Note: the PDK is modified. The flow below ran on ASAP7 with modified .lib files, in which the cells' delays, pin capacitances and power were randomly rescaled. The results are therefore not those of the original ASAP7. The other PDK files (.lef, .gds, wire RC) are unchanged.

[src/rtl/mem_stage_pkg.sv]
`default_nettype none
// ============================================================================
// mem_stage_pkg : shared types and constants for the MIPS MEM-stage controller
// Revision      : 1.0
// ============================================================================
package mem_stage_pkg;

    typedef enum logic [0:0] {
        IDLE = 1'b0,
        WAIT = 1'b1
    } state_e;

    localparam int TIMEOUT_DEFAULT = 16;
    localparam int CNT_W           = 8;

    typedef struct packed {
        logic reg_write;
        logic memtoreg;
    } wb_ctrl_t;

    localparam wb_ctrl_t WB_BUBBLE = '{reg_write: 1'b0, memtoreg: 1'b0};

endpackage
`default_nettype wire

[src/rtl/memwb_reg.sv]
`default_nettype none
// ============================================================================
// memwb_reg : MEM/WB pipeline register with bubble insertion
// Revision  : 1.0
// ============================================================================
module memwb_reg
    import mem_stage_pkg::*;
(
    input  logic        clk,
    input  logic        reset,
    input  logic        load,
    input  logic        bubble,
    input  logic        load_rdata,
    input  logic [4:0]  wreg_i,
    input  logic [31:0] rdata_i,
    input  logic [31:0] alu_i,
    input  wb_ctrl_t    ctrl_i,
    output logic [4:0]  wreg_o,
    output logic [31:0] rdata_o,
    output logic [31:0] alu_o,
    output wb_ctrl_t    ctrl_o
);

    logic [4:0]  wreg_q;
    logic [31:0] rdata_q;
    logic [31:0] alu_q;
    wb_ctrl_t    ctrl_q;

    // A bubble clears only the controls; the data fields keep their old values.
    always_ff @(posedge clk or posedge reset) begin
        if (reset) begin
            wreg_q  <= 5'd0;
            rdata_q <= 32'd0;
            alu_q   <= 32'd0;
            ctrl_q  <= WB_BUBBLE;
        end else if (bubble) begin
            ctrl_q  <= WB_BUBBLE;
        end else if (load) begin
            wreg_q  <= wreg_i;
            alu_q   <= alu_i;
            ctrl_q  <= ctrl_i;
            if (load_rdata) begin
                rdata_q <= rdata_i;
            end
        end
    end

    assign wreg_o  = wreg_q;
    assign rdata_o = rdata_q;
    assign alu_o   = alu_q;
    assign ctrl_o  = ctrl_q;

endmodule
`default_nettype wire

[src/rtl/mem_stage_ctrl.sv]
`default_nettype none
// ============================================================================
// mem_stage_ctrl : MEM-stage data-memory access controller with stall/timeout
// Revision       : 1.0
// ============================================================================
module mem_stage_ctrl
    import mem_stage_pkg::*;
#(
    parameter int TIMEOUT = TIMEOUT_DEFAULT
) (
    input  logic        clk,
    input  logic        reset,
    input  logic [4:0]  writeRegMEM,
    input  logic [31:0] data_addr,
    input  logic [31:0] writeData,
    input  logic        mem_read,
    input  logic        mem_write,
    input  logic        RegWriteMem,
    input  logic        memtoregMEM,
    output logic        dmem_req,
    output logic        dmem_we,
    output logic [31:0] dmem_addr,
    output logic [31:0] dmem_wdata,
    input  logic [31:0] dmem_rdata,
    input  logic        dmem_ack,
    output logic        stall,
    output logic [4:0]  writeRegWB,
    output logic [31:0] readDataWB,
    output logic [31:0] aluResultWB,
    output logic        RegWriteWB,
    output logic        memtoregWB,
    output logic        mem_fault,
    output logic        bus_err
);

    state_e           state_q, state_d;
    logic [CNT_W-1:0] cnt_q, cnt_d;
    logic             mem_fault_q, bus_err_q;

    logic access, illegal, in_wait, timeout;
    wb_ctrl_t ctrl_in, ctrl_out;

    always_ff @(posedge clk or posedge reset) begin
        if (reset) begin
            state_q     <= IDLE;
            cnt_q       <= '0;
            mem_fault_q <= 1'b0;
            bus_err_q   <= 1'b0;
        end else begin
            state_q     <= state_d;
            cnt_q       <= cnt_d;
            mem_fault_q <= illegal;
            bus_err_q   <= timeout;
        end
    end

    // Gating with reset keeps req/stall low even while an access sits on the inputs.
    always_comb begin
        access   = mem_read ^ mem_write;
        illegal  = (mem_read & mem_write) | (access & (data_addr[1:0] != 2'b00));
        in_wait  = (state_q == WAIT);
        timeout  = in_wait & ~dmem_ack & (cnt_q == CNT_W'(TIMEOUT - 1));
        dmem_req = ~reset & (in_wait | (access & ~illegal));
        stall    = dmem_req & ~dmem_ack & ~timeout;
        state_d  = state_q;
        cnt_d    = cnt_q;
        case (state_q)
            IDLE: begin
                if (dmem_req && !dmem_ack) begin
                    state_d = WAIT;
                    cnt_d   = CNT_W'(1);
                end
            end
            WAIT: begin
                if (dmem_ack || timeout) begin
                    state_d = IDLE;
                    cnt_d   = '0;
                end else begin
                    cnt_d   = cnt_q + CNT_W'(1);
                end
            end
            default: begin
                state_d = IDLE;
                cnt_d   = '0;
            end
        endcase
    end

    assign dmem_we    = mem_write;
    assign dmem_addr  = data_addr;
    assign dmem_wdata = writeData;

    assign ctrl_in = '{reg_write: RegWriteMem, memtoreg: memtoregMEM};

    memwb_reg u_memwb (
        .clk        (clk),
        .reset      (reset),
        .load       (~stall),
        .bubble     (stall | illegal | timeout),
        .load_rdata (dmem_req & dmem_ack & mem_read),
        .wreg_i     (writeRegMEM),
        .rdata_i    (dmem_rdata),
        .alu_i      (data_addr),
        .ctrl_i     (ctrl_in),
        .wreg_o     (writeRegWB),
        .rdata_o    (readDataWB),
        .alu_o      (aluResultWB),
        .ctrl_o     (ctrl_out)
    );

    assign RegWriteWB = ctrl_out.reg_write;
    assign memtoregWB = ctrl_out.memtoreg;
    assign mem_fault  = mem_fault_q;
    assign bus_err    = bus_err_q;

endmodule
`default_nettype wire

[config.mk]
export PLATFORM = asap7
export DESIGN_NAME = mem_stage_ctrl
export DESIGN_NICKNAME = d
export VERILOG_FILES = /design/src/rtl/mem_stage_pkg.sv /design/src/rtl/memwb_reg.sv /design/src/rtl/mem_stage_ctrl.sv
export SDC_FILE = /design/constraint.sdc
export NUM_CORES = 1
export LEC_CHECK = 0
export ABC_AREA = 0
export BC_NLDM_LIB_FILES = /design/modified/asap7sc7p5t_AO_RVT_FF_nldm_211120.lib /design/modified/asap7sc7p5t_INVBUF_RVT_FF_nldm_220122.lib /design/modified/asap7sc7p5t_OA_RVT_FF_nldm_211120.lib /design/modified/asap7sc7p5t_SIMPLE_RVT_FF_nldm_211120.lib /design/modified/asap7sc7p5t_SEQ_RVT_FF_nldm_220123.lib
export BUFFER_PORTS_ARGS = -buffer_cell BUFx2_ASAP7_75t_R
export CAP_MARGIN = 20
export CORE_ASPECT_RATIO = 1.5
export CORE_MARGIN = 0.5
export CORE_UTILIZATION = 43
export CORNER = BC
export DETAILED_ROUTE_END_ITERATION = 16
export PLACE_DENSITY = 0.82
export SLEW_MARGIN = 20
export SYNTH_ARGS = -nofsm -noshare
export SYNTH_HDL_FRONTEND = slang
export SYNTH_SLANG_ARGS = --single-unit
[constraint.sdc]
# times in ps, capacitances in fF
create_clock -name clk -period 210 [get_ports clk]
set_input_delay 21 -clock clk [delete_from_list [all_inputs] [get_ports clk]]
set_output_delay 21 -clock clk [all_outputs]
set_load 0.5 [all_outputs]
[asap7_excerpts/config.mk]
# Some lines of asap7/config.mk
# The design's config.mk overrides what is set with ?=.
export DONT_USE_CELLS          = *x1p*_ASAP7* *xp*_ASAP7*
export DONT_USE_CELLS          += SDF* ICG*
export PLACE_DENSITY ?= 0.60
export MIN_ROUTING_LAYER       ?= M2
export MIN_CLK_ROUTING_LAYER   ?= M4
export MAX_ROUTING_LAYER       ?= M7
[asap7_excerpts/tech.lef]
# Some lines of asap7/lef/asap7_tech_1x_201209.lef
LAYER M2
  TYPE ROUTING ;
  DIRECTION HORIZONTAL ;
  WIDTH 0.018 ;
  PITCH 0.045 0.036 ;
END M2
LAYER M3
  TYPE ROUTING ;
  DIRECTION VERTICAL ;
  PITCH 0.036 ;
  WIDTH 0.018 ;
END M3
LAYER M4
  TYPE ROUTING ;
  DIRECTION HORIZONTAL ;
  PITCH 0.048 ;
  WIDTH 0.024 ;
END M4
LAYER M5
  TYPE ROUTING ;
  DIRECTION VERTICAL ;
  PITCH 0.048 ;
  WIDTH 0.024 ;
END M5
LAYER M6
  TYPE ROUTING ;
  DIRECTION HORIZONTAL ;
  PITCH 0.064 ;
  WIDTH 0.032 ;
END M6
LAYER M7
  TYPE ROUTING ;
  DIRECTION VERTICAL ;
  PITCH 0.064 ;
  WIDTH 0.032 ;
  TYPE ROUTING ;
  DIRECTION VERTICAL ;
END M7
# Some lines of asap7/lef/asap7sc7p5t_28_R_1x_220121a.lef
SITE asap7sc7p5t
  CLASS CORE ;
  SIZE 0.054 BY 0.270 ;
END asap7sc7p5t
[asap7_excerpts/setRC.tcl]
# Some lines of asap7/setRC.tcl
# Resistance in kohm and capacitance in fF, per um of wire. Final timing uses extracted values instead.
set_layer_rc -layer M2 -resistance 4.62311E-02 -capacitance 1.84542E-01
set_layer_rc -layer M3 -resistance 3.63251E-02 -capacitance 1.53955E-01
set_layer_rc -layer M4 -resistance 2.03083E-02 -capacitance 1.89434E-01
set_layer_rc -layer M5 -resistance 1.93005E-02 -capacitance 1.71593E-01
set_layer_rc -layer M6 -resistance 1.18619E-02 -capacitance 1.76146E-01
set_layer_rc -layer M7 -resistance 1.25311E-02 -capacitance 1.47030E-01
set_wire_rc -signal -resistance 3.23151E-02 -capacitance 1.73323E-01
set_wire_rc -clock -resistance 5.13971E-02 -capacitance 1.44549E-01
[asap7_excerpts/modified/cells.lib]
/* modified .lib (not the original values) */
/* An excerpt, not the whole library; the values are the modified ones that the flow read. Cells:
   for some kinds of gate, the type with the most instances after synthesis of run 1. It also covers
   part of the worst setup path after synthesis of run 1. Some of that path's arcs have their delay
   table, with only the index points near the path's slews and loads. Of an arc's conditions, only
   those that set its delay on the path are kept. Further tables are examples, with their first few
   index points only. All files have the units and conditions of the first. Everything else is left
   out. */
/* /design/modified/asap7sc7p5t_AO_RVT_FF_nldm_211120.lib (modified) */
library (asap7sc7p5t_AO_RVT_FF_nldm_211120) {
  delay_model : table_lookup;
  capacitive_load_unit (1,ff);
  leakage_power_unit : "1pW";
  time_unit : "1ps";
  voltage_unit : "1V";
  input_threshold_pct_fall : 50;
  input_threshold_pct_rise : 50;
  nom_voltage : 0.77;
  output_threshold_pct_fall : 50;
  output_threshold_pct_rise : 50;
  slew_lower_threshold_pct_fall : 10;
  slew_lower_threshold_pct_rise : 10;
  slew_upper_threshold_pct_fall : 90;
  slew_upper_threshold_pct_rise : 90;
  lu_table_template (delay_template_7x7_x1) {
    variable_1 : input_net_transition;
    variable_2 : total_output_net_capacitance;
  }
  power_lut_template (power_template_7x7_x1) {
    variable_1 : input_transition_time;
    variable_2 : total_output_net_capacitance;
  }
  cell (AOI22x1_ASAP7_75t_R) {
    area : 0.1458;
    leakage_power () {
      value : 115.341;
    }
    pin (Y) {
      direction : output;
      function : "(!A1 * !B1) + (!A1 * !B2) + (!A2 * !B1) + (!A2 * !B2)";
      max_capacitance : 46.08;
      timing () {
        related_pin : "A2";
        timing_sense : negative_unate;
        timing_type : combinational;
        when : "(A1 * !B1 * B2)";
        cell_rise (delay_template_7x7_x1) {
          index_1 ("10, 20");
          index_2 ("0.72, 1.44");
          values ( \
            "12.2064, 14.4971", \
            "15.2697, 18.1729" \
          );
        }
      }
      internal_power () {
        related_pin : "B2";
        when : "(!A1 * !A2 * B1)";
        rise_power (power_template_7x7_x1) {
          index_1 ("5, 10, 20");
          index_2 ("0.72, 1.44, 2.88");
          values ( \
            "0.600215, 0.60784, 0.615472", \
            "0.588173, 0.596016, 0.604783", \
            "0.580378, 0.58434, 0.593936" \
          );
        }
      }
    }
    pin (A1) {
      direction : input;
      capacitance : 1.28283;
      rise_capacitance : 1.28283;
      fall_capacitance : 1.26465;
    }
    pin (A2) {
      direction : input;
      capacitance : 1.42841;
      rise_capacitance : 1.42841;
      fall_capacitance : 1.42795;
    }
    pin (B1) {
      direction : input;
      capacitance : 1.18041;
      rise_capacitance : 1.17963;
      fall_capacitance : 1.18041;
    }
    pin (B2) {
      direction : input;
      capacitance : 1.33596;
      rise_capacitance : 1.32033;
      fall_capacitance : 1.33596;
    }
  }
}
/* /design/modified/asap7sc7p5t_INVBUF_RVT_FF_nldm_220122.lib (modified) */
library (asap7sc7p5t_INVBUF_RVT_FF_nldm_211120) {
  lu_table_template (delay_template_7x7_x1) {
    variable_1 : input_net_transition;
    variable_2 : total_output_net_capacitance;
  }
  power_lut_template (power_template_7x7_x1) {
    variable_1 : input_transition_time;
    variable_2 : total_output_net_capacitance;
  }
  cell (BUFx12f_ASAP7_75t_R) {
    area : 0.26244;
    pin (Y) {
      direction : output;
      function : "A";
      max_capacitance : 368.64;
      timing () {
        related_pin : "A";
        timing_sense : positive_unate;
        timing_type : combinational;
        cell_fall (delay_template_7x7_x1) {
          index_1 ("5, 10, 20");
          index_2 ("11.52, 23.04");
          values ( \
            "13.5789, 16.4061", \
            "15.1349, 17.9835", \
            "18.0676, 20.9331" \
          );
        }
      }
    }
    pin (A) {
      direction : input;
      capacitance : 3.07007;
      rise_capacitance : 3.07007;
      fall_capacitance : 3.06435;
    }
  }
  cell (BUFx2_ASAP7_75t_R) {
    area : 0.0729;
    leakage_power () {
      value : 81.7599;
    }
    pin (Y) {
      direction : output;
      function : "A";
      max_capacitance : 92.16;
      internal_power () {
        related_pin : "A";
        rise_power (power_template_7x7_x1) {
          index_1 ("5, 10, 20");
          index_2 ("1.44, 2.88");
          values ( \
            "0.322189, 0.336892", \
            "0.312545, 0.325348", \
            "0.304357, 0.313302" \
          );
        }
      }
    }
    pin (A) {
      direction : input;
      capacitance : 0.68091;
      rise_capacitance : 0.68091;
      fall_capacitance : 0.680513;
    }
  }
  cell (INVx1_ASAP7_75t_R) {
    area : 0.04374;
    leakage_power () {
      value : 47.2935;
    }
    pin (Y) {
      direction : output;
      function : "!A";
      max_capacitance : 46.08;
      timing () {
        related_pin : "A";
        timing_sense : negative_unate;
        timing_type : combinational;
        cell_rise (delay_template_7x7_x1) {
          index_1 ("5, 10");
          index_2 ("0.72, 1.44");
          values ( \
            "4.58177, 6.32393", \
            "5.88563, 7.80744" \
          );
        }
      }
    }
    pin (A) {
      direction : input;
      capacitance : 0.861482;
      rise_capacitance : 0.861434;
      fall_capacitance : 0.861482;
    }
  }
}
/* /design/modified/asap7sc7p5t_OA_RVT_FF_nldm_211120.lib (modified) */
library (asap7sc7p5t_OA_RVT_FF_nldm_211120) {
  lu_table_template (delay_template_7x7_x1) {
    variable_1 : input_net_transition;
    variable_2 : total_output_net_capacitance;
  }
  cell (OA21x2_ASAP7_75t_R) {
    area : 0.10206;
    leakage_power () {
      value : 97.0823;
    }
    pin (Y) {
      direction : output;
      function : "(A1 * B) + (A2 * B)";
      max_capacitance : 92.16;
      timing () {
        related_pin : "A1";
        timing_sense : positive_unate;
        timing_type : combinational;
        cell_rise (delay_template_7x7_x1) {
          index_1 ("5, 10");
          index_2 ("1.44, 2.88");
          values ( \
            "14.5177, 16.8666", \
            "15.8742, 18.2237" \
          );
        }
      }
    }
    pin (A1) {
      direction : input;
      capacitance : 0.612173;
      rise_capacitance : 0.604019;
      fall_capacitance : 0.612173;
    }
    pin (A2) {
      direction : input;
      capacitance : 0.642005;
      rise_capacitance : 0.642005;
      fall_capacitance : 0.641937;
    }
    pin (B) {
      direction : input;
      capacitance : 0.629958;
      rise_capacitance : 0.629958;
      fall_capacitance : 0.622959;
    }
  }
}
/* /design/modified/asap7sc7p5t_SIMPLE_RVT_FF_nldm_211120.lib (modified) */
library (asap7sc7p5t_SIMPLE_RVT_FF_nldm_250407) {
  lu_table_template (delay_template_7x7) {
    variable_1 : input_net_transition;
    variable_2 : total_output_net_capacitance;
  }
  cell (AND4x1_ASAP7_75t_R) {
    area : 0.10206;
    cell_leakage_power : 71.1933;
    leakage_power () {
      value : 71.1933;
    }
    pin (Y) {
      direction : output;
      function : "(A * B * C * D)";
      max_capacitance : 46.08;
      timing () {
        related_pin : "A";
        timing_sense : positive_unate;
        timing_type : combinational;
        cell_fall (delay_template_7x7) {
          index_1 ("10, 20, 40");
          index_2 ("0.72, 1.44, 2.88");
          values ( \
            "8.77117, 10.17, 12.7247", \
            "10.5846, 12.0367, 14.6298", \
            "12.9799, 14.4803, 17.1321" \
          );
        }
      }
    }
    pin (A) {
      direction : input;
      capacitance : 0.927202;
      rise_capacitance : 0.925507;
      fall_capacitance : 0.927202;
    }
    pin (B) {
      direction : input;
      capacitance : 0.865541;
      rise_capacitance : 0.865541;
      fall_capacitance : 0.850676;
    }
    pin (C) {
      direction : input;
      capacitance : 0.863077;
      rise_capacitance : 0.863077;
      fall_capacitance : 0.846891;
    }
    pin (D) {
      direction : input;
      capacitance : 0.888379;
      rise_capacitance : 0.888379;
      fall_capacitance : 0.871166;
    }
  }
  cell (MAJx2_ASAP7_75t_R) {
    area : 0.13122;
    cell_leakage_power : 153.564;
    leakage_power () {
      value : 153.564;
    }
    pin (Y) {
      direction : output;
      function : "(A * B) + (A * C) + (B * C)";
      max_capacitance : 92.16;
      timing () {
        related_pin : "A";
        timing_sense : positive_unate;
        timing_type : combinational;
        cell_rise (delay_template_7x7) {
          index_1 ("5, 10");
          index_2 ("1.44, 2.88");
          values ( \
            "17.4156, 20.1101", \
            "18.9292, 21.6195" \
          );
        }
      }
    }
    pin (A) {
      direction : input;
      capacitance : 0.884519;
      rise_capacitance : 0.884519;
      fall_capacitance : 0.884109;
    }
    pin (B) {
      direction : input;
      capacitance : 1.67594;
      rise_capacitance : 1.66113;
      fall_capacitance : 1.67594;
    }
    pin (C) {
      direction : input;
      capacitance : 1.44326;
      rise_capacitance : 1.43984;
      fall_capacitance : 1.44326;
    }
  }
  cell (NAND2x1_ASAP7_75t_R) {
    area : 0.08748;
    cell_leakage_power : 70.1019;
    leakage_power () {
      value : 70.1019;
    }
    pin (Y) {
      direction : output;
      function : "(!A) + (!B)";
      max_capacitance : 46.08;
      timing () {
        related_pin : "A";
        timing_sense : negative_unate;
        timing_type : combinational;
        cell_rise (delay_template_7x7) {
          index_1 ("5, 10, 20");
          index_2 ("0.72, 1.44");
          values ( \
            "7.75494, 9.7572", \
            "9.39398, 11.4082", \
            "12.2943, 14.6909" \
          );
        }
      }
    }
    pin (A) {
      direction : input;
      capacitance : 1.25162;
      rise_capacitance : 1.25162;
      fall_capacitance : 1.21256;
    }
    pin (B) {
      direction : input;
      capacitance : 1.25344;
      rise_capacitance : 1.25157;
      fall_capacitance : 1.25344;
    }
  }
  cell (NOR2x1_ASAP7_75t_R) {
    area : 0.08748;
    cell_leakage_power : 65.1395;
    leakage_power () {
      value : 65.1395;
    }
    pin (Y) {
      direction : output;
      function : "(!A * !B)";
      max_capacitance : 46.08;
    }
    pin (A) {
      direction : input;
      capacitance : 1.35091;
      rise_capacitance : 1.30541;
      fall_capacitance : 1.35091;
    }
    pin (B) {
      direction : input;
      capacitance : 1.3692;
      rise_capacitance : 1.3692;
      fall_capacitance : 1.36677;
    }
  }
  cell (NOR2x2_ASAP7_75t_R) {
    area : 0.1458;
    pin (Y) {
      direction : output;
      function : "(!A * !B)";
      max_capacitance : 92.16;
      timing () {
        related_pin : "A";
        timing_sense : negative_unate;
        timing_type : combinational;
        cell_fall (delay_template_7x7) {
          index_1 ("40, 80");
          index_2 ("1.44, 2.88, 5.76");
          values ( \
            "16.533, 20.1702, 26.1926", \
            "21.5239, 26.222, 34.1468" \
          );
        }
      }
    }
    pin (A) {
      direction : input;
      capacitance : 2.6143;
      rise_capacitance : 2.52809;
      fall_capacitance : 2.6143;
    }
    pin (B) {
      direction : input;
      capacitance : 2.76096;
      rise_capacitance : 2.76096;
      fall_capacitance : 2.75573;
    }
  }
  cell (OR3x1_ASAP7_75t_R) {
    area : 0.08748;
    cell_leakage_power : 61.8857;
    leakage_power () {
      value : 61.8857;
    }
    pin (Y) {
      direction : output;
      function : "(A) + (B) + (C)";
      max_capacitance : 46.08;
      timing () {
        related_pin : "A";
        timing_sense : positive_unate;
        timing_type : combinational;
        cell_fall (delay_template_7x7) {
          index_1 ("5, 10, 20");
          index_2 ("0.72, 1.44, 2.88");
          values ( \
            "18.7191, 21.386, 25.8093", \
            "19.9998, 22.6568, 27.0868", \
            "22.9622, 25.617, 30.0472" \
          );
        }
      }
    }
    pin (A) {
      direction : input;
      capacitance : 0.810582;
      rise_capacitance : 0.810582;
      fall_capacitance : 0.809059;
    }
    pin (B) {
      direction : input;
      capacitance : 0.760352;
      rise_capacitance : 0.74581;
      fall_capacitance : 0.760352;
    }
    pin (C) {
      direction : input;
      capacitance : 0.801372;
      rise_capacitance : 0.785122;
      fall_capacitance : 0.801372;
    }
  }
  cell (TIEHIx1_ASAP7_75t_R) {
    area : 0.04374;
    cell_leakage_power : 0.700525;
    leakage_power () {
      value : 0.700525;
    }
    pin (H) {
      direction : output;
      function : "1";
    }
  }
  cell (XNOR2x2_ASAP7_75t_R) {
    area : 0.16038;
    cell_leakage_power : 211.48;
    leakage_power () {
      value : 211.48;
    }
    pin (Y) {
      direction : output;
      function : "(A * B) + (!A * !B)";
      max_capacitance : 92.16;
      timing () {
        related_pin : "A";
        timing_sense : non_unate;
        timing_type : combinational;
        cell_rise (delay_template_7x7) {
          index_1 ("5, 10, 20");
          index_2 ("1.44, 2.88, 5.76");
          values ( \
            "19.0765, 21.1625, 24.9076", \
            "20.1394, 22.2304, 25.9718", \
            "21.9999, 24.0882, 27.8392" \
          );
        }
      }
    }
    pin (A) {
      direction : input;
      capacitance : 1.10388;
      rise_capacitance : 1.09735;
      fall_capacitance : 1.10388;
    }
    pin (B) {
      direction : input;
      capacitance : 1.03463;
      rise_capacitance : 1.03463;
      fall_capacitance : 0.936581;
    }
  }
}
/* /design/modified/asap7sc7p5t_SEQ_RVT_FF_nldm_220123.lib (modified) */
library (asap7sc7p5t_SEQ_RVT_FF_nldm_220123) {
  lu_table_template (delay_template_7x7) {
    variable_1 : input_net_transition;
    variable_2 : total_output_net_capacitance;
  }
  power_lut_template (passive_power_template_7x1) {
    variable_1 : input_transition_time;
  }
  cell (DFFASRHQNx1_ASAP7_75t_R) {
    area : 0.37908;
    leakage_power () {
      value : 308.887;
    }
    pin (QN) {
      direction : output;
      function : "IQN";
      max_capacitance : 46.08;
      timing () {
        related_pin : "CLK";
        timing_sense : non_unate;
        timing_type : rising_edge;
        cell_rise (delay_template_7x7) {
          index_1 ("5, 10");
          index_2 ("5.76, 11.52");
          values ( \
            "47.0261, 60.855", \
            "48.3079, 62.1679" \
          );
        }
      }
    }
    pin (CLK) {
      direction : input;
      capacitance : 0.709444;
      rise_capacitance : 0.709444;
      fall_capacitance : 0.709171;
      internal_power () {
        when : "(!D * !RESETN * !SETN * !QN)";
        rise_power (passive_power_template_7x1) {
          index_1 ("5, 10, 20");
          values ( \
            "0.351225, 0.346143, 0.341221" \
          );
        }
      }
    }
    pin (D) {
      direction : input;
      capacitance : 0.879035;
      rise_capacitance : 0.879035;
      fall_capacitance : 0.874921;
    }
    pin (RESETN) {
      direction : input;
      capacitance : 1.1321;
      rise_capacitance : 1.1321;
      fall_capacitance : 1.12843;
    }
    pin (SETN) {
      direction : input;
      capacitance : 1.64189;
      rise_capacitance : 1.63858;
      fall_capacitance : 1.64189;
    }
    ff (IQN,IQNN) {
      clear : "!SETN";
      clocked_on : "CLK";
      next_state : "!D";
      preset : "!RESETN";
    }
  }
}
(results with the modified .lib)
## Word-level counts from Yosys, hierarchy flattened

Index checks and enable logic that the tools add are counted.

- Register bits: 82
- Input port bits: 108
- Output and inout bits: 140
- Word-level logic and storage cells: 49

- $add $sub $neg: 1
- Equal/unequal tests: 3
- Mux-type cells: 8
- Bitwise operators: 22
- Reduce and logical (&&, ||, !) cells: 6

Operators by type and width:

| kind | number |
|---|---|
| $mux W8 | 2 |
| $pmux W8 S2 | 1 |
| $and A1 B1 Y1 | 10 |
| $add A8 B1 Y8 const B | 1 |
| $eq A8 B4 Y1 const B | 1 |
| $not A1 Y1 | 7 |
| $mux W2 | 2 |
| $or A1 B1 Y1 | 4 |
| $reduce_and A3 Y1 | 1 |
| $mux W1 | 2 |
| $ne A2 B1 Y1 const B | 1 |
| $ne A2 B2 Y1 const B | 1 |
| $pmux W1 S2 | 1 |
| $reduce_and A2 Y1 | 1 |
| $reduce_bool A2 Y1 | 1 |
| $logic_and A1 B1 Y1 | 1 |
| $logic_not A1 Y1 | 1 |
| $logic_or A1 B1 Y1 | 1 |
| $xor A1 B1 Y1 | 1 |

## Depth between registers and ports, before layout

Gate-level depths: netlist of run 1.

- Depth in word-level cells: 13
- Gate-level depth with buffers: 9
- Depth with buffers taken out: 4

## By module

Synthesis of run 1 repeated with hierarchy kept, for this count alone.

- Cell total of the unflattened synthesis: 484
- Area total of the unflattened synthesis: 63.569 um^2

By module, submodules not included:

| module | instances | cells each | area each (um^2) | sequential area each (um^2) |
|---|---|---|---|---|
| memwb_reg | 1 | 347 | 48.245 | 26.915 |
| mem_stage_ctrl | 1 | 137 | 15.324 | 4.170 |

## Worst setup path after synthesis of run 1

No wires, ideal clock.

- Path kind: reg-to-reg
- Start: register state_q (netlist: in_wait)
- End: register u_memwb.alu_q[10] (netlist: u_memwb.alu_o[10])
- Library setup time: 13.3 ps
- Data arrival time: 179.4 ps
- Slack: 17.4 ps
- Cell stages (with the launch flop): 9
- Path through: DFFASRHQNx1 -> NOR2x2 -> AND4x1 -> BUFx6f -> OR3x1 -> BUFx3 -> BUFx12f -> BUFx12f -> AOI22x1

- Word-level cells in the longest chain between the ends: 8
- Elaborated cells on any way between the ends: 12

Ends and longest elaborated chain:

| what | RTL line | source |
|---|---|---|
| from (decl) | mem_stage_ctrl.sv:36 | `state_e state_q, state_d;` |
| from (signal assigned) | mem_stage_ctrl.sv:50 | `state_q <= state_d;` |
| $and A1 B1 Y1 * (2 in a row) | mem_stage_ctrl.sv:62 | `timeout = in_wait & ~dmem_ack & (cnt_q == CNT_W'(TIMEOUT - 1));` |
| named net timeout | mem_stage_ctrl.sv:40 | `logic access, illegal, in_wait, timeout;` |
| $not A1 Y1 | mem_stage_ctrl.sv:64 | `stall = dmem_req & ~dmem_ack & ~timeout;` |
| $and A1 B1 Y1 | mem_stage_ctrl.sv:64 |  |
| $or A1 B1 Y1 (2 in a row) | mem_stage_ctrl.sv:99 | `.bubble (stall \| illegal \| timeout),` |
| $not A1 Y1 (no line) | n/a |  |
| $reduce_and A2 Y1 (no line) * | n/a |  |
| to (signal assigned) | memwb_reg.sv:40 | `alu_q <= alu_i;` |
| to (decl) | memwb_reg.sv:26 | `logic [31:0] alu_q;` |

The timed path passes the listed nets; every way through them passes the cells marked *.
A chain may end at the register's enable or synchronous reset.

## Worst setup path after layout of run 1

- Start: register cnt_q[3]
- End: output stall

- Word-level cells in the longest chain between the ends: 4

Ends and longest elaborated chain:

| what | RTL line | source |
|---|---|---|
| from (decl) | mem_stage_ctrl.sv:37 | `logic [CNT_W-1:0] cnt_q, cnt_d;` |
| from (signal assigned) | mem_stage_ctrl.sv:51 | `cnt_q <= cnt_d;` |
| $eq A8 B4 Y1 | mem_stage_ctrl.sv:62 |  |
| $and A1 B1 Y1 | mem_stage_ctrl.sv:62 |  |
| $not A1 Y1 | mem_stage_ctrl.sv:64 |  |
| $and A1 B1 Y1 | mem_stage_ctrl.sv:64 |  |
| to (decl) | mem_stage_ctrl.sv:26 | `output logic stall,` |

Every way passes these cells.

## Use of the excerpt's cells after synthesis of run 1

Cells by type:

| cell | number | area (um^2) |
|---|---|---|
| DFFASRHQNx1 | 82 | 31.085 |
| INVx1 | 80 | 3.499 |
| BUFx2 | 74 | 5.395 |
| NOR2x1 | 42 | 3.674 |
| AOI22x1 | 37 | 5.395 |
| OA21x2 | 36 | 3.674 |
| NAND2x1 | 34 | 2.974 |
| BUFx12f | 5 | 1.312 |
| OR3x1 | 5 | 0.437 |
| NOR2x2 | 3 | 0.437 |
| AND4x1 | 2 | 0.204 |
| XNOR2x2 | 1 | 0.160 |
| MAJx2 | 1 | 0.131 |
| TIEHIx1 | 1 | 0.044 |
| other types (16) | 33 | 3.864 |
| all cells | 436 | 62.286 |

## Slew, load and delay along the worst setup path after synthesis of run 1

No wires, ideal clock.

- Path kind: reg-to-reg
- Launch clock arrival: 0.0 ps

Arc by arc:

| cell | timing arc | edge in and out | slew at the input (ps) | fanout | load capacitance (fF) | arc delay (ps) |
|---|---|---|---|---|---|---|
| DFFASRHQNx1 | CLK->QN | rise->rise | 0.0 | 7 | 6.45 | 47.4 |
| NOR2x2 | A->Y | rise->fall | 40.1 | 5 | 3.99 | 22.5 |
| AND4x1 | A->Y | fall->fall | 25.6 | 1 | 1.57 | 13.0 |
| BUFx6f | A->Y | fall->fall | 7.6 | 4 | 5.65 | 13.7 |
| OR3x1 | A->Y | fall->fall | 8.0 | 1 | 0.82 | 19.8 |
| BUFx3 | A->Y | fall->fall | 9.5 | 3 | 5.46 | 17.1 |
| BUFx12f | A->Y | fall->fall | 11.9 | 10 | 15.92 | 16.8 |
| BUFx12f | A->Y | fall->fall | 11.3 | 10 | 14.28 | 16.2 |
| AOI22x1 | A2->Y | fall->rise | 10.4 | 1 | 0.88 | 12.9 |

- Data arrival time: 179.4 ps
- Required time: 196.7 ps
- Slack: 17.4 ps

(results with the modified .lib)
==> results of run 1 <==
[cells by family (layout without fill, tap and decap cells)]
kind of cell	after synthesis	in the layout	share of synthesized area (%)
buffers and inverters	167	403	18.1
AND/OR/NAND/NOR	96	96	14.0
AO/OA/AOI/OAI	88	88	17.4
flip-flops	82	82	49.9
adder cells (fa/ha/maj)	1	1	0.211
other	1	82	0.0702
XOR/XNOR	1	1	0.257
[worst max-delay path, stage by stage, from the launching register on]
cell	delay, ps
DFFASRHQNx1	48
NOR2x1	22
AND4x1	30
NOR2x1	16
BUFx2	16
[path summary, 6_finish.rpt]
path / start / to / depth (start not counted)
max: cnt_q[3]$_DFFE_PP0P_ / stall / 4
min: reset / in_wait$_DFF_PP0_ / 2
max reg2reg: in_wait$_DFF_PP0_ / u_memwb.alu_o[25]$_DFFE_PP0P_ / 6
min reg2reg: u_memwb.wreg_o[0]$_DFFE_PP0P_ / u_memwb.wreg_o[0]$_DFFE_PP0P_ / 1
max in group asynchronous: reset / u_memwb.ctrl_o[1]$_DFF_PP0_ / 3
min in group clk: writeRegMEM[3] / u_memwb.wreg_o[3]$_DFFE_PP0P_ / 4
[metrics by stage]
stage | cell area, um2 | hold WS, ps
2_1_floorplan | 65.8 | 26.1
3_3_place_gp | 76.6 | 36.5
3_5_place_dp | 76.6 | 36.7
4_1_cts | 86.0 | 0.201
5_1_grt | 86.4 | 0.149
6_report | 86.4 | 0.0190
[report_power, final]
group          switching (mW)  total [mW]  internal [mW]
Clock                   0.295       0.499          0.204
Sequential             0.0961       0.766          0.670
Combinational           0.242       0.611          0.369
Total                   0.632        1.88           1.24
[final cells by class]
cell class / instances / area (um2)
Multi-Input combinational cell: 186 / 19.9
Tie cell: 82 / 3.59
Fill cell: 670 / 56.1
Sequential cell: 82 / 31.1
Clock inverter: 5 / 0.569
Inverter: 80 / 3.51
Timing Repair Buffer: 307 / 23.4
Tap cell: 108 / 3.15
Clock buffer: 11 / 1.15
[per-layer routing]
metal / track usage (%) / vias up / routed length [um]
M1: - / 1840 / -
M2: 20.0 / 2543 / 405
M3: 21.2 / 352 / 714
M4: 2.65 / 145 / 137
M5: 3.70 / 16 / 85
M6: 0.363 / 0 / 4
M7: 0 / - / 0
[synthesized netlist by cell type (2+ instances only)]
cell type	instances	area share, %
OA21x2	36	5.9
OR2x2	3	0.42
BUFx2	74	8.7
AOI22x1	37	8.7
BUFx6f	4	0.94
NOR2x1	42	5.9
OR4x1	3	0.49
AOI21x1	2	0.37
OA211x2	3	0.56
BUFx3	3	0.42
NAND2x1	34	4.8
BUFx12f	5	2.1
AND3x1	2	0.28
NOR2x2	3	0.70
DFFASRHQNx1	82	50
OR3x1	5	0.70
INVx1	80	5.6
OAI21x1	5	0.94
AND4x1	2	0.33
[registers in the layout (all words and copies together), names as in the netlist]
name             count
in_wait              1
bus_err              1
mem_fault            1
cnt_q                8
u_memwb.alu_o       32
u_memwb.wreg_o       5
u_memwb.ctrl_o       2
u_memwb.rdata_o     32
[what timing repair did]
| action | 4_1_cts | 5_1_grt |
|---|---|---|
| hold buffers | 105 | 1 |
| setup buffers | 0 | 3 |
| setup endpoints to repair | 0 | 1 |
| hold endpoints to repair | 71 | 1 |
==> reports/metrics.yaml, run 1 <==
grt_pass1_wl_um: 2150
crit_fanout: 4
tns_ps: 0
layout_common_cells: "BUFx2 (289), DFFASRHQNx1 (82), TIEHIx1 (82), INVx1 (79), NOR2x1 (42)"
tritoncts: "built"
cap_viol_max_count: 0
hold_viol_final: 0
cts_buffer_depth: 2
setup_ws_ps: 6.22
ant_nets: 0
port_buffers: 183
wire_per_inst_um: 1.56
relSlewSlack_pct: 72.0
die-area_um2: 170
numClockSinks: 82
dp_hpwl_um: 964
nets: 856
ys_types: 30
ys_ff_latch: 82
grt_start_max_net_pins: 39
setup_viol: 0
clk_latency_ps: 49
drt_pass1_iterations: 4
hp-class: "input port to async pin"
drc: 0
worstPathArrival_ps: 183
routed_via_density: 5.69
numCtsBuffers: 9
htree_num_levels: 3
ys_seq_area_share_pct: 49.9
num_antenna_cells: 0
vdd_drop_max_mv: 7.34
ios: 248
finalMaxSlewViolations: 0
grt_pass1_vias: 4841
postSynthCellCount: 436
dp.cells: 736
final_common_cell: "BUFx2"
std_cell_rows: 54
finalPower_mw: 1.88
synth.cell_area_um2: 62.3
routed_wl_um: 1350
core_area_um2: 143
area_growth_pct: 38.7
crit_path_end_kind: "output pin"
ys_warn_count: 1
fin_crit_sh_pct: 97.0
drt-initial-drc-count: 154
ys_async_sr_fraction_pct: 100
fin_util_pct: 60.6
leakage_nw: 48.8
fp.dieH_um: 15.7
p_per_area_nw_per_um2: 21700
start_kind: "register"
drive_above_1_share_pct: 49.7
grt_overflow: 0
syn_area_per_cell_um2: 0.143
required_ps: 189
synth_flop_cell: "DFFASRHQNx1"
initial_core_util_pct: 43.7
clk_transition_reported_paths_ps: 23
grt_usage_pct: 9.82
crit_type: "register to output pin"
cts_resized: 0
gp_congestion: 0.556
fin_skew_ps: 3.76
status: "completed"
max_freq_mhz: 4910
tightest_slew_ps: 89.5
period_minus_slack_ps: 204
die_w_um: 10.8
vias: 4896
reg2reg_slack_ps: 18
final_cells: 861
pre_cts_slack_ps: 18.5
cts_root_buf: "BUFx4"
No activity file was read; power rests on OpenSTA's default activity.
==> run 2: changes to the inputs <==
SYNTH_HIERARCHICAL = 1   (was not set)
SYNTH_MINIMUM_KEEP_SIZE = 0   (was not set)
(results with the modified .lib)
==> run 2 against run 1 <==
The run now ends with setup timing unresolved. Count of clock-buffer cells in the layout rose by 1. Sequential cell count stayed put. Largest power group unchanged. Synthesized cell count is 11% higher. Register-to-register slack lost 36 ps. Clock power grew 25%. Critical path depth grew 3. First-iteration DRC count decreased by 53%. Synthesized area increased by 2.1%. Wire length grew 9.9%. Utilization shrank 0.67 points.
==> reports/metrics.yaml, run 2 <==
fin_skew_ps: 3.74
vias: 5323
grt_pass1_vias: 5242
leakage_nw: 52.7
ys_seq_area_share_pct: 48.9
path_cells: "OR4x2 > OR4x2 > NAND2x2 > INVx3 > BUFx10 > OR3x1 > OA21x2"
routed_wl_um: 1480
grt_pass1_wl_um: 2360
crit_path_end_kind: "register"
dp.cells: 800
internal_power_mw: 1.47
die_w_um: 10.9
area_growth_pct: 38.4
seqPwrFrac_pct: 37.2
wire_per_inst_um: 1.67
crit_type: "register to register"
rr_worst_depth: 7
relSlewSlack_pct: 71.2
worstPathArrival_ps: 275
ys_top_cells_by_count: "INVx1 (115), BUFx2 (85), DFFASRHQNx1 (82)"
cp_top_family: "simple AND/OR/NAND/NOR gates"
ys_warn_count: 33
tightest_slew_ps: 92.3
cap_viol_max_count: 0
numCtsBuffers: 9
p_per_area_nw_per_um2: 24000
vdd_drop_max_mv: 8.44
num_antenna_cells: 0
cp.depth: 7
grt_start_max_net_pins: 42
drc: 0
cp_slowest_cell: "OR4x2"
design_area_um2: 88.0
clk_latency_ps: 49
max_freq_mhz: 4380
p_sw_share_pct: 30.3
clkPwrFrac_pct: 29.6
syn_area_per_cell_um2: 0.131
worstHoldPathCells: 3
required_ps: 257
tritoncts: "built"
hold_viol_final: 0
fin_util_pct: 60.0
ys_async_sr_fraction_pct: 100
dp_hpwl_um: 1070
final_cells: 885
synth_flop_cell: "DFFASRHQNx1"
layout_common_cells: "BUFx2 (250), INVx1 (113), DFFASRHQNx1 (82), TIEHIx1 (82), OA21x2 (40)"
core_area_um2: 147
critPathBufInv: 2
start_kind: "register"
fp.dieH_um: 15.9
crit_fanout: 41
yosys.area.top_type: "DFFASRHQNx1"
fin_crit_sh_pct: 109
htree_num_levels: 3
grt_overflow: 0
drt-initial-drc-count: 73
postSynthCellCount: 484
rsz0062_at_grt: "true"
die-area_um2: 174
cts_buffer_depth: 2
place_area_um2: 80.4
drt_pass1_iterations: 3
hp-class: "input port to register"
ant_nets: 0
initial_core_util_pct: 43.3
final_common_cell: "BUFx2"
crit_top_cell: "OR4x2"
critical-path-max-stage-delay_ps: 42
grt_usage_pct: 10.5
cts_root_buf: "BUFx4"
period_minus_slack_ps: 228
setup_viol: 71
gp_congestion: 0.531
p_comb_share_pct: 33.2
ios: 248
switching_power_mw: 0.640
nets: 879
clk_transition_reported_paths_ps: 24
setup_ws_ps: -18.1
yosysMostFrequentCell: "INVx1"
ys_types: 32
finalMaxSlewViolations: 0
yosysTopAreaCellShare_pct: 48.9
ys_ff_latch: 82
numClockSinks: 82
drive_above_1_share_pct: 47.7
ys_top_cells_by_area: "DFFASRHQNx1 (49%), BUFx2 (9.7%), INVx1 (7.9%)"
status: "finished with violations"
violations: "setup timing"
synth.cell_area_um2: 63.6
port_buffers: 183
std_cell_rows: 55
routed_via_density: 6.01
nFillCells: 731
run 2: cell count changes after synthesis, sizes merged, moves of 4 or more:
cell / before / now
NOR2: 45 / 1
AOI22: 37 / 0
INV: 80 / 117
OR3: 5 / 41
AND4: 2 / 34
AOI21: 2 / 32
NAND2: 34 / 6
AND2: 0 / 5
NOR3: 0 / 4
OA21: 36 / 40
run 2: power by group through the flow:
stage | Clock [mW] | Sequential [mW] | Combinational, mW
finish | 0.625 | 0.786 | 0.700
global route | 0.643 | 0.791 | 0.726
CTS | 0.629 | 0.786 | 0.694
detailed placement | 0 | 0.804 | 0.642
global placement | 0 | 0.802 | 0.633
floorplan | 0 | 0.812 | 0.378
run 2: worst paths after layout:
path	startpoint	to	slack, ps
min in group asynchronous	reset	u_memwb/alu_o[0]$_DFFE_PP0P_	9
setup reg to reg	cnt_q[2]$_DFFE_PP0P_	u_memwb/alu_o[5]$_DFFE_PP0P_	-18
setup / recovery	cnt_q[2]$_DFFE_PP0P_	u_memwb/alu_o[5]$_DFFE_PP0P_	-18
hold reg to reg	u_memwb/rdata_o[0]$_DFFE_PP0P_	u_memwb/rdata_o[0]$_DFFE_PP0P_	38
max in group asynchronous	reset	u_memwb/rdata_o[0]$_DFFE_PP0P_	135
hold / removal	data_addr[13]	u_memwb/alu_o[13]$_DFFE_PP0P_	0.7
run 2: timing repair:
item / 4_1_cts / 5_1_grt
hold buffers: 62 / 6
setup buffers: 2 / 0
gates resized for setup: 4 / 1
setup endpoints to repair: 72 / 72
hold endpoints to repair: 92 / 6
pin swaps: 0 / 11
run 2: area by class of cell:
type                       count  area (um2)  area share (%)
clock inverter                 3       0.306           0.348
clock buffer                  12        1.88            2.14
tap                          110        3.21            3.65
multi-input combinational    193        20.5            23.3
inverter                     117        5.21            5.92
tie                           82        3.59            4.08
timing repair buffer         286        22.2            25.3
sequential                    82        31.1            35.3
run 2: worst register-to-register path: stages (launching register included):
cell         delay [ps]
DFFASRHQNx1          39
OR4x2                36
OR4x2                42
NAND2x2              18
INVx3                 7
BUFx10               20
OR3x1                52
OA21x2               13
run 2: metrics by stage:
| step | setup TNS (ps) | setup slack, ps | hold slack [ps] | total power [mW] |
|---|---|---|---|---|
| 4_1_cts | -425 | -10.0 | 0.0508 | 2.11 |
| 3_5_place_dp | -432 | -11.2 | 38.1 | 1.45 |
| 2_1_floorplan | -2131 | -41.3 | 30.7 | 1.19 |
| 3_3_place_gp | -312 | -8.63 | 37.8 | 1.43 |
| 6_report | -890 | -18.1 | 0.698 | 2.11 |
| 5_1_grt | -1108 | -19.7 | 0.00629 | 2.16 |
run 2: logic make-up (layout without fill, tap and decap cells):
kind of cell | Yosys count | after routing | synth area share (%)
buf+inv | 207 | 418 | 18.8
flops | 82 | 82 | 48.9
xor+xnor | 1 | 1 | 0.252
compound gates | 91 | 91 | 16.4
other cells | 2 | 82 | 0.138
fa+ha+maj | 1 | 1 | 0.206
simple gates | 100 | 100 | 15.2
run 2: routing by layer:
layer | GRT usage, % | up-vias | routed length [um]
M7 | 0 | - | 0
M4 | 2.91 | 190 | 137
M5 | 4.97 | 8 | 104
M1 | - | 1969 | -
M2 | 20.2 | 2749 | 438
M6 | 0.150 | 0 | 1
M3 | 22.8 | 407 | 800
==> run 3: changes to the inputs <==
--- a/config.mk
+++ b/config.mk
@@ -11,5 +11,4 @@
 export CAP_MARGIN = 20
 export CORE_ASPECT_RATIO = 1.5
-export CORE_MARGIN = 0.5
 export CORE_UTILIZATION = 43
 export CORNER = BC
==> constraint.sdc (replaced) <==
# times in ps, capacitances in fF
create_clock -name clk -period 210 [get_ports clk]
set_input_delay 31.5 -clock clk [delete_from_list [all_inputs] [get_ports clk]]
set_output_delay 31.5 -clock clk [all_outputs]
set_load 0.5 [all_outputs]
(results with the modified .lib)
==> run 3 against run 2 <==
The flow still finishes with violations (setup timing). Sequential power about the same. Power is 7.4% lower. Register-to-register slack better by 2 ps. Critical endpoint is now u_memwb/rdata_o[19]$_DFFE_PP0P_. Utilization fell by 1.5 points. Non-clock buffer count shrank 54. Die area up 16%. Sequential share of layout area rose by 1.6 points.
==> reports/metrics.yaml, run 3 (synthesized netlist as in run 2, its figures left out) <==
status: "finished with violations"
cts_buffer_depth: 2
vias: 5055
ios: 248
routed_via_density: 6.09
multi_input_area_um2: 20.5
numCtsBuffers: 9
setup_ws_ps: -15.9
std_cell_rows: 54
regArea_um2: 31.1
cap_viol_max_count: 0
clk_latency_ps: 50
rsz0062_at_grt: "true"
nFillCells: 777
m4_length_um: 142
grt_usage_pct: 9.07
hold_viol_final: 0
area_growth_pct: 32.4
drt_pass1_iterations: 3
crit_path_end_kind: "register"
port_buffers: 183
tritoncts: "built"
design_area_um2: 84.2
cts_root_buf: "BUFx4"
wire_per_inst_um: 1.83
drc: 0
drt-initial-drc-count: 137
setup_viol: 72
place_area_um2: 81.1
finalMaxSlewViolations: 0
p_per_area_nw_per_um2: 23200
grt_start_max_net_pins: 33
violations: "setup timing"
final_cells: 830
grt_pass1_vias: 5100
dp.cells: 805
initial_core_util_pct: 44.1
nets: 825
drive_above_1_share_pct: 43.9
fin_crit_sh_pct: 108
htree_num_levels: 3
final_common_cell: "BUFx2"
hp-class: "input port to register"
die-area_um2: 201
routed_wl_um: 1520
layout_common_cells: "BUFx2 (184), INVx1 (113), DFFASRHQNx1 (82), TIEHIx1 (82), OA21x2 (40)"
relSlewSlack_pct: 64.6
die_w_um: 11.9
num_antenna_cells: 0
gp_congestion: 0.541
fp.dieH_um: 16.9
crit_fanout: 15
grt_overflow: 0
m2_length_um: 454
grt_pass1_wl_um: 2340
max_freq_mhz: 4430
wl_m3_um: 805
tightest_slew_ps: 113
pre_cts_slack_ps: -9.66
worstPathArrival_ps: 263
numClockSinks: 82
fin_skew_ps: 4.15
finalPower_mw: 1.95
crit_type: "register to register"
ant_nets: 0
start_kind: "register"
dp_hpwl_um: 1190
clk_transition_reported_paths_ps: 24
leakage_nw: 50.8
required_ps: 247
core_area_um2: 144
period_minus_slack_ps: 226
vdd_drop_max_mv: 7.26
-- run 3: cell count changes in the layout (fill, tap and decap cells not counted), sizes merged --
| cell | previous run | this run |
|---|---|---|
| BUF | 298 | 242 |
| INV | 120 | 123 |
-- run 3: routing by layer --
layer	vias up	track usage (%)
M2	2624	17.9
M1	1862	-
M3	373	19.4
M5	6	4.76
M4	190	2.14
M7	-	0
M6	0	0.0654
-- run 3: area by class of cell --
type                            count  area share [%]
Clock inverter                      6           0.728
Inverter                          117            6.20
Timing Repair Buffer              232            22.5
Tie cell                           82            4.26
Multi-Input combinational cell    193            24.4
Sequential cell                    82            36.9
Clock buffer                       10            1.23
Tap cell                          108            3.74
-- run 3: path summary, 6_finish.rpt --
check	startpoint	to	slack [ps]	depth (start not counted)
min in group asynchronous	reset	u_memwb/alu_o[0]$_DFFE_PP0P_	9	3
max in group asynchronous	reset	u_memwb/rdata_o[17]$_DFFE_PP0P_	127	4
worst min register to register	u_memwb/rdata_o[7]$_DFFE_PP0P_	u_memwb/rdata_o[7]$_DFFE_PP0P_	38	1
worst max register to register	cnt_q[3]$_DFFE_PP0P_	u_memwb/rdata_o[19]$_DFFE_PP0P_	-16	7
worst min-delay path	mem_read	mem_fault$_DFF_PP0_	6	2
worst max-delay path	cnt_q[3]$_DFFE_PP0P_	u_memwb/rdata_o[19]$_DFFE_PP0P_	-16	7
-- run 3: critical path, stage by stage, from the launching register on --
cell         delay [ps]
DFFASRHQNx1          40
OR4x2                36
OR4x2                40
NAND2x2              17
INVx3                 8
OR3x2                28
BUFx6f               20
AOI21x1              16
-- run 3: through the flow --
step	hold WS, ps	setup TNS, ps	util [%]
CTS	4.23	-606	57.6
detailed placement	38.4	-344	56.3
global route	2.58	-1157	58.4
floorplan	36.7	-2131	-
finish	5.79	-770	58.4
global placement	37.8	-232	56.3
-- run 3: report_power, final --
part	leakage [nW]	internal, mW	total [mW]	switching, mW
clock network	1.44	0.189	0.484	0.295
registers	16.2	0.709	0.786	0.0767
logic	33.1	0.407	0.683	0.277
total	50.8	1.30	1.95	0.649
-- run 3: repair_timing --
item / CTS / global route
hold buffers: 2 / 0
endpoints found under the setup margin: 71 / 72
setup buffers: 1 / 1
gates resized for setup: 1 / 22
cloned: 0 / 5
pin swaps: 0 / 34
endpoints found under the hold margin: 2 / 0
